$ cat config.mk
export PLATFORM = asap7
export DESIGN_NAME = mdu_seq
export DESIGN_NICKNAME = d
export VERILOG_FILES = /design/src/rtl/mdu_seq.sv
export SDC_FILE = /design/constraint.sdc
export NUM_CORES = 1
export LEC_CHECK = 0
export ABC_AREA = 1
export BUFFER_PORTS_ARGS = -buffer_cell BUFx4_ASAP7_75t_R
export CORE_UTILIZATION = 52
export CORNER = TC
export CTS_CLUSTER_DIAMETER = 8
export DETAILED_ROUTE_END_ITERATION = 10
export GPL_TIMING_DRIVEN = 0
export MAX_ROUTING_LAYER = M5
export PLACE_DENSITY = 0.79
export SLEW_MARGIN = 20
export SYNTH_ARGS = -nofsm -noshare
export SYNTH_HDL_FRONTEND = slang
export SYNTH_SLANG_ARGS = --single-unit
$ cat constraint.sdc
# times in ps, capacitances in fF
create_clock -name clk -period 1300 [get_ports clk]
set_clock_uncertainty 20 [all_clocks]
set_input_delay 65 -clock clk [delete_from_list [all_inputs] [get_ports clk]]
set_output_delay 65 -clock clk [all_outputs]
set_load 0.5 [all_outputs]
$ cat src/rtl/mdu_seq.sv
// mdu_seq: sequential multiply/divide unit (shift-add multiply, restoring divide).
// Ports: clk, rst (async, active-high); in_valid/in_ready request handshake with
// src1, src2, op; out_valid/out_ready result handshake with res and flags
// ([0] zero, [1] sign, [2] divide-by-zero, [3] signed overflow).
// Optional feature: define MDU_SEQ_FAST_MUL_EN for a single-cycle multiplier.
module mdu_seq #(
    parameter int N = 32
) (
    input  logic         clk,
    input  logic         rst,
    input  logic         in_valid,
    output logic         in_ready,
    input  logic [N-1:0] src1,
    input  logic [N-1:0] src2,
    input  logic [2:0]   op,
    output logic         out_valid,
    input  logic         out_ready,
    output logic [N-1:0] res,
    output logic [3:0]   flags
);
    localparam int CW = $clog2(N + 1);
    typedef enum logic [1:0] {IDLE, BUSY, DONE} state_t;
    state_t state_q, state_d;
    logic [CW-1:0] cnt_q, cnt_d;
    logic [2*N-1:0] p_q, p_d;
    logic [N-1:0] b_q, b_d, res_q, res_d, m1, m2;
    logic [2:0] op_q, op_d;
    logic [3:0] flags_q, flags_d;
    logic sneg_q, sneg_d, s1neg_q, s1neg_d, s1s, s2s, n1, n2, dbz, ovf;
    logic [N:0] sh, df, sm;
    // p holds {accumulator, multiplier} for multiply, {remainder, quotient} for divide;
    // results are magnitudes until the sign is applied here.
    function automatic logic [N-1:0] finish_res(input logic [2:0] o, input logic [2*N-1:0] p,
                                                input logic sn, input logic s1n);
        logic [2*N-1:0] prod;
        logic [N-1:0] q, r;
        prod = sn ? -p : p;
        q = sn ? -p[N-1:0] : p[N-1:0];
        r = s1n ? -p[2*N-1:N] : p[2*N-1:N];
        return !o[2] ? (o[1:0] == 2'b00 ? prod[N-1:0] : prod[2*N-1:N]) : (o[1] ? r : q);
    endfunction
    assign s1s = op == 3'b001 || op == 3'b010 || op == 3'b100 || op == 3'b110;
    assign s2s = op == 3'b001 || op == 3'b100 || op == 3'b110;
    assign n1 = s1s && src1[N-1];
    assign n2 = s2s && src2[N-1];
    assign m1 = n1 ? -src1 : src1;
    assign m2 = n2 ? -src2 : src2;
    assign dbz = op[2] && src2 == '0;
    assign ovf = op[2] && !op[0] && src1 == {1'b1, {N-1{1'b0}}} && src2 == '1;
    // Remainder < divisor, so the shifted partial remainder fits in N+1 bits.
    assign sh = {p_q[2*N-1:N], p_q[N-1]};
    assign df = sh - {1'b0, b_q};
    assign sm = {1'b0, p_q[2*N-1:N]} + (p_q[0] ? {1'b0, b_q} : '0);
`ifdef MDU_SEQ_FAST_MUL_EN
    logic [2*N-1:0] fast_p;
    assign fast_p = {{N{1'b0}}, m1} * {{N{1'b0}}, m2};
`endif
    always_comb begin
        state_d = state_q;
        cnt_d   = cnt_q;
        p_d     = p_q;
        b_d     = b_q;
        op_d    = op_q;
        sneg_d  = sneg_q;
        s1neg_d = s1neg_q;
        res_d   = res_q;
        flags_d = flags_q;
        case (state_q)
            IDLE: if (in_valid) begin
                op_d    = op;
                sneg_d  = n1 ^ n2;
                s1neg_d = n1;
                cnt_d   = CW'(N);
                state_d = BUSY;
                p_d     = {{N{1'b0}}, op[2] ? m1 : m2};
                b_d     = op[2] ? m2 : m1;
                if (dbz || ovf) begin
                    cnt_d   = '0;
                    state_d = DONE;
                    res_d   = dbz ? (op[1] ? src1 : '1) : (op[1] ? '0 : src1);
                    flags_d = {ovf, dbz, res_d[N-1], res_d == '0};
                end
`ifdef MDU_SEQ_FAST_MUL_EN
                else if (!op[2]) begin
                    cnt_d   = '0;
                    state_d = DONE;
                    res_d   = finish_res(op, fast_p, n1 ^ n2, n1);
                    flags_d = {2'b00, res_d[N-1], res_d == '0};
                end
`endif
            end
            BUSY: begin
                p_d   = op_q[2] ? (df[N] ? {sh[N-1:0], p_q[N-2:0], 1'b0}
                                         : {df[N-1:0], p_q[N-2:0], 1'b1})
                                : {sm, p_q[N-1:1]};
                cnt_d = cnt_q - CW'(1);
                if (cnt_q == CW'(1)) begin
                    state_d = DONE;
                    res_d   = finish_res(op_q, p_d, sneg_q, s1neg_q);
                    flags_d = {2'b00, res_d[N-1], res_d == '0};
                end
            end
            DONE: if (out_ready) state_d = IDLE;
            default: state_d = IDLE;
        endcase
    end
    always_ff @(posedge clk or posedge rst) begin
        if (rst) begin
            state_q <= IDLE;
            cnt_q   <= '0;
            p_q     <= '0;
            b_q     <= '0;
            op_q    <= '0;
            sneg_q  <= 1'b0;
            s1neg_q <= 1'b0;
            res_q   <= '0;
            flags_q <= '0;
        end else begin
            state_q <= state_d;
            cnt_q   <= cnt_d;
            p_q     <= p_d;
            b_q     <= b_d;
            op_q    <= op_d;
            sneg_q  <= sneg_d;
            s1neg_q <= s1neg_d;
            res_q   <= res_d;
            flags_q <= flags_d;
        end
    end
    assign in_ready  = state_q == IDLE;
    assign out_valid = state_q == DONE;
    assign res       = res_q;
    assign flags     = flags_q;
endmodule
==> impl_metrics.ini, run 1 <==
[finish]
fillers = 3532
nets = 3365
multi_input_area_sq_um = 248
drive_above_1_share = 0.242
area_growth_pct = 9.96
seq_area_sq_um = 54.6
antenna_cells = 0

[clock_network]
post_cts_resized = 0
cts_inserted_buffers = 17
cts.sinks = 144
tritoncts = done
clockRootBuffer = BUFx8
htree_num_levels = 4
clock_latency_ps = 84
clock_path_buffers = 2
path_clk_slew_ps = 14
cts_setup_buffers = 0

[sta]
maxSlewViolCount = 0
fmax_mhz = 1230
hold_violations = 0
finalCriticalPeriod_ps = 814
period_share = 0.626
slew_headroom = 0.648
setup_viol = 0
rsz0062_at_grt = false
tns_ps = 0
worst_pin_slew_ps = 113

[die]
core_sq_um = 633
chipWidth_microns = 27.3
fp-row-count = 93
floorplan.initialDensity = 0.525
dieArea_sq_um = 745
pin_count = 109
fp.dieH_microns = 27.3

[detailed_routing]
routedWlPerCell_microns = 2.93
drt_first_pass_iters = 4
routed_wl_microns = 10400
drc = 0
vias = 28861
ant_nets = 0
routed_via_density = 8.16
dr.first_iter.drc_count = 621

[job]
drv_cap = 0

[yosys]
yosysSeqAreaShare = 0.164
synth_top_area_cell = DFFASRHQNx1
synthCells = 3016
synth.avg_cell_area_sq_um = 0.110
syn_area_sq_um = 333
synth_cell_types = 46
ys_seq_elements = 144
synth_top_area_share = 0.164
yosysWarnings = 1
synth_area_leaders = DFFASRHQNx1 (16%), NAND2x1 (10%), AOI21x1 (9.9%)

[critical_path]
critical_path.max_fanout = 10
r2r_cells = 27
arrival_ps = 857
cp.required_ps = 1342
crit_path_start = p_q[31]
crit_path_end = flags[0]
crit_path_start_kind = flop
r2r-end = flags[0]
rrSetupSlack_ps = 486
crit_path_end_kind = flop
rr_startpoint = p_q[31]
worstSetupPathType = reg -> reg

[min_path]
worstHoldStart = src2[0]
hold_path_class = in -> reg

[global_route]
grt_pass1_wl_microns = 14800
grt_overflow = 0
grt_use_total = 0.215
grt_max_degree = 45
grt_pass1_vias = 24432

[placement]
place.detailed.hpwl_microns = 8750
io_buffers = 107
place_congestion = 0.749

[outcome]
status = completed
[worst max-delay path: stages (launching register included)]
cell         delay, ps
DFFASRHQNx1         77
INVx1               33
NOR2x1              20
FAx1                48
INVx1               28
NOR2x1              17
OAI21x1             12
OAI21x1             29
NAND2x1             16
AOI21x1             20
OAI21x1             35
NAND2x2             32
BUFx3               40
NOR2x1              23
OAI21x1             49
NOR2x2              38
NAND2x2             29
NOR3x1              23
AOI21x1             31
NOR2x1              28
AND2x2              27
OAI21x1             13
NAND2x1             20
NOR2x1              16
NAND2x1             12
NOR2x1              15
NAND2x1             12
AOI21x1             12
[Yosys cell counts, drive strengths merged]
| library cell | instances |
|---|---|
| NAND2 | 405 |
| NAND3 | 24 |
| OA21 | 97 |
| XOR2 | 158 |
| OR5 | 1 |
| AOI211 | 13 |
| AND4 | 25 |
| OAI21 | 254 |
| XNOR2 | 36 |
| AND3 | 67 |
| AO32 | 37 |
| AO22 | 19 |
| BUF | 149 |
| TIEHI | 1 |
| MAJ | 31 |
| NOR3 | 19 |
| FA | 2 |
| AOI22 | 17 |
| OR4 | 6 |
| OR3 | 38 |
| AO21 | 230 |
| NOR2 | 382 |
| AND5 | 6 |
| OR2 | 12 |
| OA22 | 2 |
| AND2 | 120 |
| OA211 | 4 |
| DFFASRHQN | 144 |
| INV | 401 |
| AO221 | 25 |
| OAI22 | 9 |
| AOI21 | 282 |
[cells by family (layout without fill, tap and decap cells)]
group | Yosys count | after routing | share of synthesized area
compound gates | 989 | 989 | 0.330
flops | 144 | 144 | 0.164
other cells | 1 | 144 | 0.000132
xor+xnor | 194 | 194 | 0.0937
fa+ha+maj | 33 | 33 | 0.0135
buf+inv | 550 | 696 | 0.0903
simple gates | 1105 | 1105 | 0.308
[through the flow]
stage / setup slack, ps / instances / util / hold slack (ps) / area [sq um]
6_report: 486 / 3538 / 0.577 / 10.6 / 366
5_1_grt: 466 / 3538 / 0.577 / 7.35 / 366
4_1_cts: 500 / 3538 / 0.577 / 7.98 / 366
3_5_place_dp: 502 / 3502 / 0.565 / 37.3 / 358
3_3_place_gp: 502 / 3499 / 0.563 / 36.8 / 357
2_1_floorplan: 601 / 3159 / - / 34.7 / 339
[worst min-delay path by stage]
stage	endpoint	slack (ps)	cells after the start
after global routing	b_q[0]	7	2
final	b_q[0]	11	2
after floorplan	p_q[23]	35	1
after CTS	b_q[0]	8	2
after detailed placement	p_q[23]	37	1
after global placement	p_q[26]	37	1
[cells in the final DEF (no fill, tap or decap), types with 6 or more instances in the layout]
cell	n
NAND2x2	18
OAI21x1	254
AOI22x1	17
BUFx6f	7
AND5x1	6
BUFx4	110
OR4x1	6
AND2x2	120
AO32x1	37
BUFx16f	17
BUFx2	114
AND4x1	25
OR2x2	12
AO22x1	19
AOI21x1	282
OR3x1	38
INVx1	384
AOI211x1	13
NAND2x1	387
XNOR2x2	36
BUFx3	25
INVx2	12
NOR2x2	14
MAJx2	31
NAND3x1	24
AO21x1	230
OA21x2	97
TIEHIx1	144
INVx4	6
DFFASRHQNx1	144
XOR2x2	154
AND3x1	66
NOR2x1	368
AO221x1	25
NOR3x1	19
OAI22x1	9
[final cells by class]
class | count | area share
Sequential cell | 144 | 0.149
Buffer | 149 | 0.0332
Tie cell | 144 | 0.0172
Inverter | 401 | 0.0490
Tap cell | 233 | 0.0186
Multi-Input combinational cell | 2321 | 0.678
Clock buffer | 18 | 0.0150
Timing Repair Buffer | 114 | 0.0339
Clock inverter | 14 | 0.00586
[layer usage]
layer,part of all wire,up-vias,wire length [microns],global-route usage
M1,-,10348,-,-
M2,0.32,15563,3350,0.377
M3,0.49,2733,5040,0.339
M4,0.16,217,1630,0.0499
M5,0.034,0,348,0.0395
M6,0,0,0,-
M7,0,-,0,-
[repair_timing]
action | 4_1_cts | 5_1_grt
endpoints found under the setup margin | 0 | 0
hold buffers | 4 | 0
hold endpoints to repair | 38 | 0
[sequential cells by signal, summed over array words and instances (netlist names)]
name     count
s1neg_q      1
op_q         3
state_q      2
p_q         64
b_q         32
res         31
flags        4
sneg_q       1
cnt_q        6
Power of run 1 is left out: the tool's default activity adds up to more than one toggle a clock period on the data nets, which glitch-free logic cannot reach.
==> run 2, diff against run 1 <==
--- a/config.mk
+++ b/config.mk
@@ -13,7 +13,7 @@
 export DETAILED_ROUTE_END_ITERATION = 10
 export GPL_TIMING_DRIVEN = 0
 export MAX_ROUTING_LAYER = M5
-export PLACE_DENSITY = 0.79
+export PLACE_DENSITY = 0.82
 export SLEW_MARGIN = 20
 export SYNTH_ARGS = -nofsm -noshare
 export SYNTH_HDL_FRONTEND = slang
==> constraint.sdc (replaced) <==
# times in ps, capacitances in fF
create_clock -name clk -period 714 [get_ports clk]
set_clock_uncertainty 20 [all_clocks]
set_input_delay 35.7 -clock clk [delete_from_list [all_inputs] [get_ports clk]]
set_output_delay 35.7 -clock clk [all_outputs]
set_load 0.5 [all_outputs]
==> impl_metrics.ini, run 2 (synthesis results as in run 1) <==
[critical_path]
max_stage_delay_ps = 81
crit_path_start_kind = flop
arrival_ps = 759
cp_slowest_cell = DFFASRHQNx1
worstSetupPathType = reg -> reg
cpMostUsedCell = NAND2x1
r2r-end = res[28]
rr_startpoint = b_q[12]
r2r_cells = 26
crit_path_end_kind = flop
cp.required_ps = 757
rrSetupSlack_ps = -1
critical_path.max_fanout = 10

[min_path]
hold_path_class = in -> reg
min_path_cells = 3
worstHoldStart = in_valid
holdPathEnd = state_q[0]

[clock_network]
cts.sinks = 144
cts_inserted_buffers = 17
clock_latency_ps = 89
clock_path_buffers = 2
htree_num_levels = 4
clockRootBuffer = BUFx8
path_clk_slew_ps = 15
tritoncts = done

[finish]
final_util = 0.608
drive_above_1_share = 0.298
nets = 3547
layout_common_cells = INVx1 (372), NAND2x1 (363), NOR2x1 (351), AOI21x1 (282), OAI21x1 (254)
antenna_cells = 0
area_growth_pct = 15.7
largest_reg_flops = 64
final_area_sq_um = 385
largest_register = p_q
layout_commonest_cell = INVx1
fillers = 3239

[placement]
post-place-ws_ps = -84.8
io_buffers = 107
place_congestion = 0.771
place_area_sq_um = 358
place.detailed.hpwl_microns = 8680

[detailed_routing]
vias = 29772
drt_first_pass_iters = 4
routedWlPerCell_microns = 2.89
ant_nets = 0
dr.first_iter.drc_count = 596
drc = 0
routed_via_density = 8.00
routed_wl_microns = 10700

[job]
drv_cap = 0

[sta]
maxSlewViolCount = 0
fmax_mhz = 1400
setup_viol = 2
worst_pin_slew_ps = 120
hold_violations = 0
finalCriticalPeriod_ps = 715
fin_ws_ps = -1.41
rsz0062_at_grt = true
slew_headroom = 0.625
period_share = 1.00
whs_ps = 2.35

[die]
core_sq_um = 633
pin_count = 109
dieArea_sq_um = 745
fp-row-count = 93
chipWidth_microns = 27.3
floorplan.initialDensity = 0.525
fp.dieH_microns = 27.3

[global_route]
grt_overflow = 0
grt_max_degree = 47
grt_pass1_vias = 25448
grt_use_total = 0.221
grt_pass1_wl_microns = 15200

[outcome]
violations = setup timing
status = finished with violations
[run 2: cell types whose count changed in the layout (fill, tap and decap cells not counted), sizes merged]
cell | previous run | this run
CKINVDC | 3 | 2
INV | 412 | 413
BUF | 281 | 463
[run 2: layout make-up]
cell class | count | area, sq um | area share
sequential | 144 | 54.6 | 0.142
clock buffer | 18 | 5.51 | 0.0143
tap | 233 | 6.79 | 0.0177
buffer | 149 | 12.8 | 0.0332
inverter | 401 | 18.1 | 0.0470
timing repair buffer | 296 | 28.3 | 0.0736
multi-input combinational | 2321 | 251 | 0.651
tie | 144 | 6.30 | 0.0164
clock inverter | 14 | 1.91 | 0.00496
[run 2: per-layer routing]
layer	track usage	wire [microns]	vias to the layer above
M3	0.346	5220	3088
M5	0.0476	457	0
M7	-	0	-
M6	-	0	0
M1	-	-	10705
M4	0.0675	1940	290
M2	0.368	3140	15689
[run 2: worst max path at each step]
stage	start	endpoint	slack, ps	cells past startpoint
floorplan	p_q[31]	flags[0]	15	30
global placement	p_q[31]	flags[0]	-85	29
detailed placement	p_q[31]	flags[0]	-85	29
CTS	b_q[17]	flags[0]	1	28
global route	p_q[31]	flags[0]	-15	30
finish	b_q[12]	res[28]	-1	26
[run 2: worst max-delay path, delay by kind of cell, from the launching register on]
| kind | cells | cell delay [ps] |
|---|---|---|
| buf+inv | 5 | 103 |
| flops | 1 | 81 |
| xor+xnor | 1 | 48 |
| compound gates | 6 | 121 |
| simple gates | 14 | 300 |
[run 2: through the flow]
| stage | setup TNS, ps | cells |
|---|---|---|
| after floorplan | 0 | 3159 |
| after global placement | -1000 | 3499 |
| after detailed placement | -1071 | 3502 |
| after CTS | 0 | 3649 |
| after global routing | -35.7 | 3720 |
| final | -2.62 | 3720 |
[run 2: repair_timing]
item	4_1_cts	5_1_grt
gates cloned	0	2
hold buffers	53	0
hold endpoints to repair	131	0
pin swaps	30	90
setup buffers	62	69
setup endpoints to repair	22	12
gates resized for setup	20	52
Power of run 2 is left out for the same reason.
==> run 3, diff against run 2 <==
--- a/config.mk
+++ b/config.mk
@@ -7,13 +7,15 @@
 export LEC_CHECK = 0
 export ABC_AREA = 1
 export BUFFER_PORTS_ARGS = -buffer_cell BUFx4_ASAP7_75t_R
-export CORE_UTILIZATION = 52
+export CELL_PAD_IN_SITES_DETAIL_PLACEMENT = 1
+export CELL_PAD_IN_SITES_GLOBAL_PLACEMENT = 1
+export CORE_UTILIZATION = 45
 export CORNER = TC
 export CTS_CLUSTER_DIAMETER = 8
 export DETAILED_ROUTE_END_ITERATION = 10
 export GPL_TIMING_DRIVEN = 0
 export MAX_ROUTING_LAYER = M5
-export PLACE_DENSITY = 0.82
+export PLACE_DENSITY = 0.88
 export SLEW_MARGIN = 20
 export SYNTH_ARGS = -nofsm -noshare
 export SYNTH_HDL_FRONTEND = slang
==> impl_metrics.ini, run 3 (synthesis results as in run 1) <==
[finish]
final_util = 0.533
instances_no_fill = 3775
fillers = 5476
area_growth_pct = 17.2
drive_above_1_share = 0.308
layout_common_cells = INVx1 (366), NAND2x1 (365), NOR2x1 (345), AOI21x1 (282), OAI21x1 (254)
largest_reg_flops = 64
layout_commonest_cell = INVx1
antenna_cells = 0
largest_register = p_q
nets = 3584

[global_route]
grt_pass1_vias = 26885
grt_pass1_wl_microns = 17000
grt_use_total = 0.215
grt_overflow = 0
grt_max_degree = 38

[clock_network]
path_clk_slew_ps = 14
cts_inserted_buffers = 17
clock_latency_ps = 86
cts.sinks = 144
clock_path_buffers = 2
tritoncts = done
htree_num_levels = 4
clockRootBuffer = BUFx8

[sta]
maxSlewViolCount = 0
period_share = 1.03
finalCriticalPeriod_ps = 734
rsz0062_at_grt = true
hold_violations = 0
worst_pin_slew_ps = 112
slew_headroom = 0.651
fmax_mhz = 1360
setup_viol = 7
fin_ws_ps = -20.1

[detailed_routing]
routed_via_density = 8.44
drt_first_pass_iters = 4
routed_wl_microns = 12900
dr.first_iter.drc_count = 590
routedWlPerCell_microns = 3.43
vias = 31860
ant_nets = 0
drc = 0

[die]
fp.dieH_microns = 29.2
fp-row-count = 100
core_sq_um = 732
floorplan.initialDensity = 0.454
dieArea_sq_um = 852
chipWidth_microns = 29.2
pin_count = 109

[critical_path]
cp_slowest_cell = DFFASRHQNx1
path_buf_inv = 5
cp_top_family = simple AND/OR/NAND/NOR gates
critical_path.max_fanout = 6
cp.required_ps = 758
crit_path_end_kind = flop
arrival_ps = 779
max_stage_delay_ps = 66
rrSetupSlack_ps = -20
worstSetupPathType = reg -> reg
crit_path_start_kind = flop

[placement]
dp_cells = 3521
io_buffers = 107
place.detailed.hpwl_microns = 9750
post-place-ws_ps = -99.0
place_congestion = 0.749

[job]
drv_cap = 0

[outcome]
status = finished with violations
violations = setup timing

[min_path]
hold_path_class = in -> reg
-- run 3: cell type report --
class | instances | area [sq um] | area share
tap | 251 | 7.32 | 0.0188
multi-input combinational | 2321 | 251 | 0.643
buffer | 149 | 13.0 | 0.0335
inverter | 401 | 18.2 | 0.0466
clock buffer | 21 | 5.90 | 0.0151
clock inverter | 11 | 2.01 | 0.00516
tie | 144 | 6.30 | 0.0162
sequential | 144 | 54.6 | 0.140
timing repair buffer | 333 | 31.7 | 0.0814
-- run 3: routing by layer --
layer	routed length, microns	up-vias	track usage	share of wire
M1	-	10782	-	-
M2	3860	17584	0.353	0.30
M3	6450	3169	0.344	0.50
M4	2030	325	0.0566	0.16
M5	608	0	0.0491	0.047
M6	0	0	-	0
M7	0	-	-	0
-- run 3: path summary, 6_finish.rpt --
check                         start       end  depth (start not counted)
max in group asynchronous       rst   p_q[46]                          8
max                         p_q[31]  flags[0]                         30
min in group asynchronous       rst   res[14]                          6
max reg2reg                 p_q[31]  flags[0]                         30
min reg2reg                 res[15]   res[15]                          1
min                        src2[19]   b_q[19]                          4
-- run 3: per-stage QoR --
stage                     cell area (sq um)  setup TNS [ps]  hold WS [ps]
final                                   390           -65.6          2.56
after global routing                    390            -160         0.159
after CTS                               377               0          1.16
after detailed placement                358           -1321          37.8
after global placement                  357           -1219          38.0
after floorplan                         339               0          23.6
-- run 3: timing repair --
action / CTS / global route
setup buffers: 69 / 101
resized for setup: 25 / 70
cloned: 0 / 3
hold endpoints to repair: 87 / 0
pin swaps: 31 / 117
endpoints found under the setup margin: 25 / 13
hold buffers: 49 / 0
-- run 3: tightest hold or removal path, stage by stage --
cell     delay, ps
BUFx4           20
INVx1           10
XOR2x2          28
AO221x1         27
Power of run 3 is left out for the same reason.
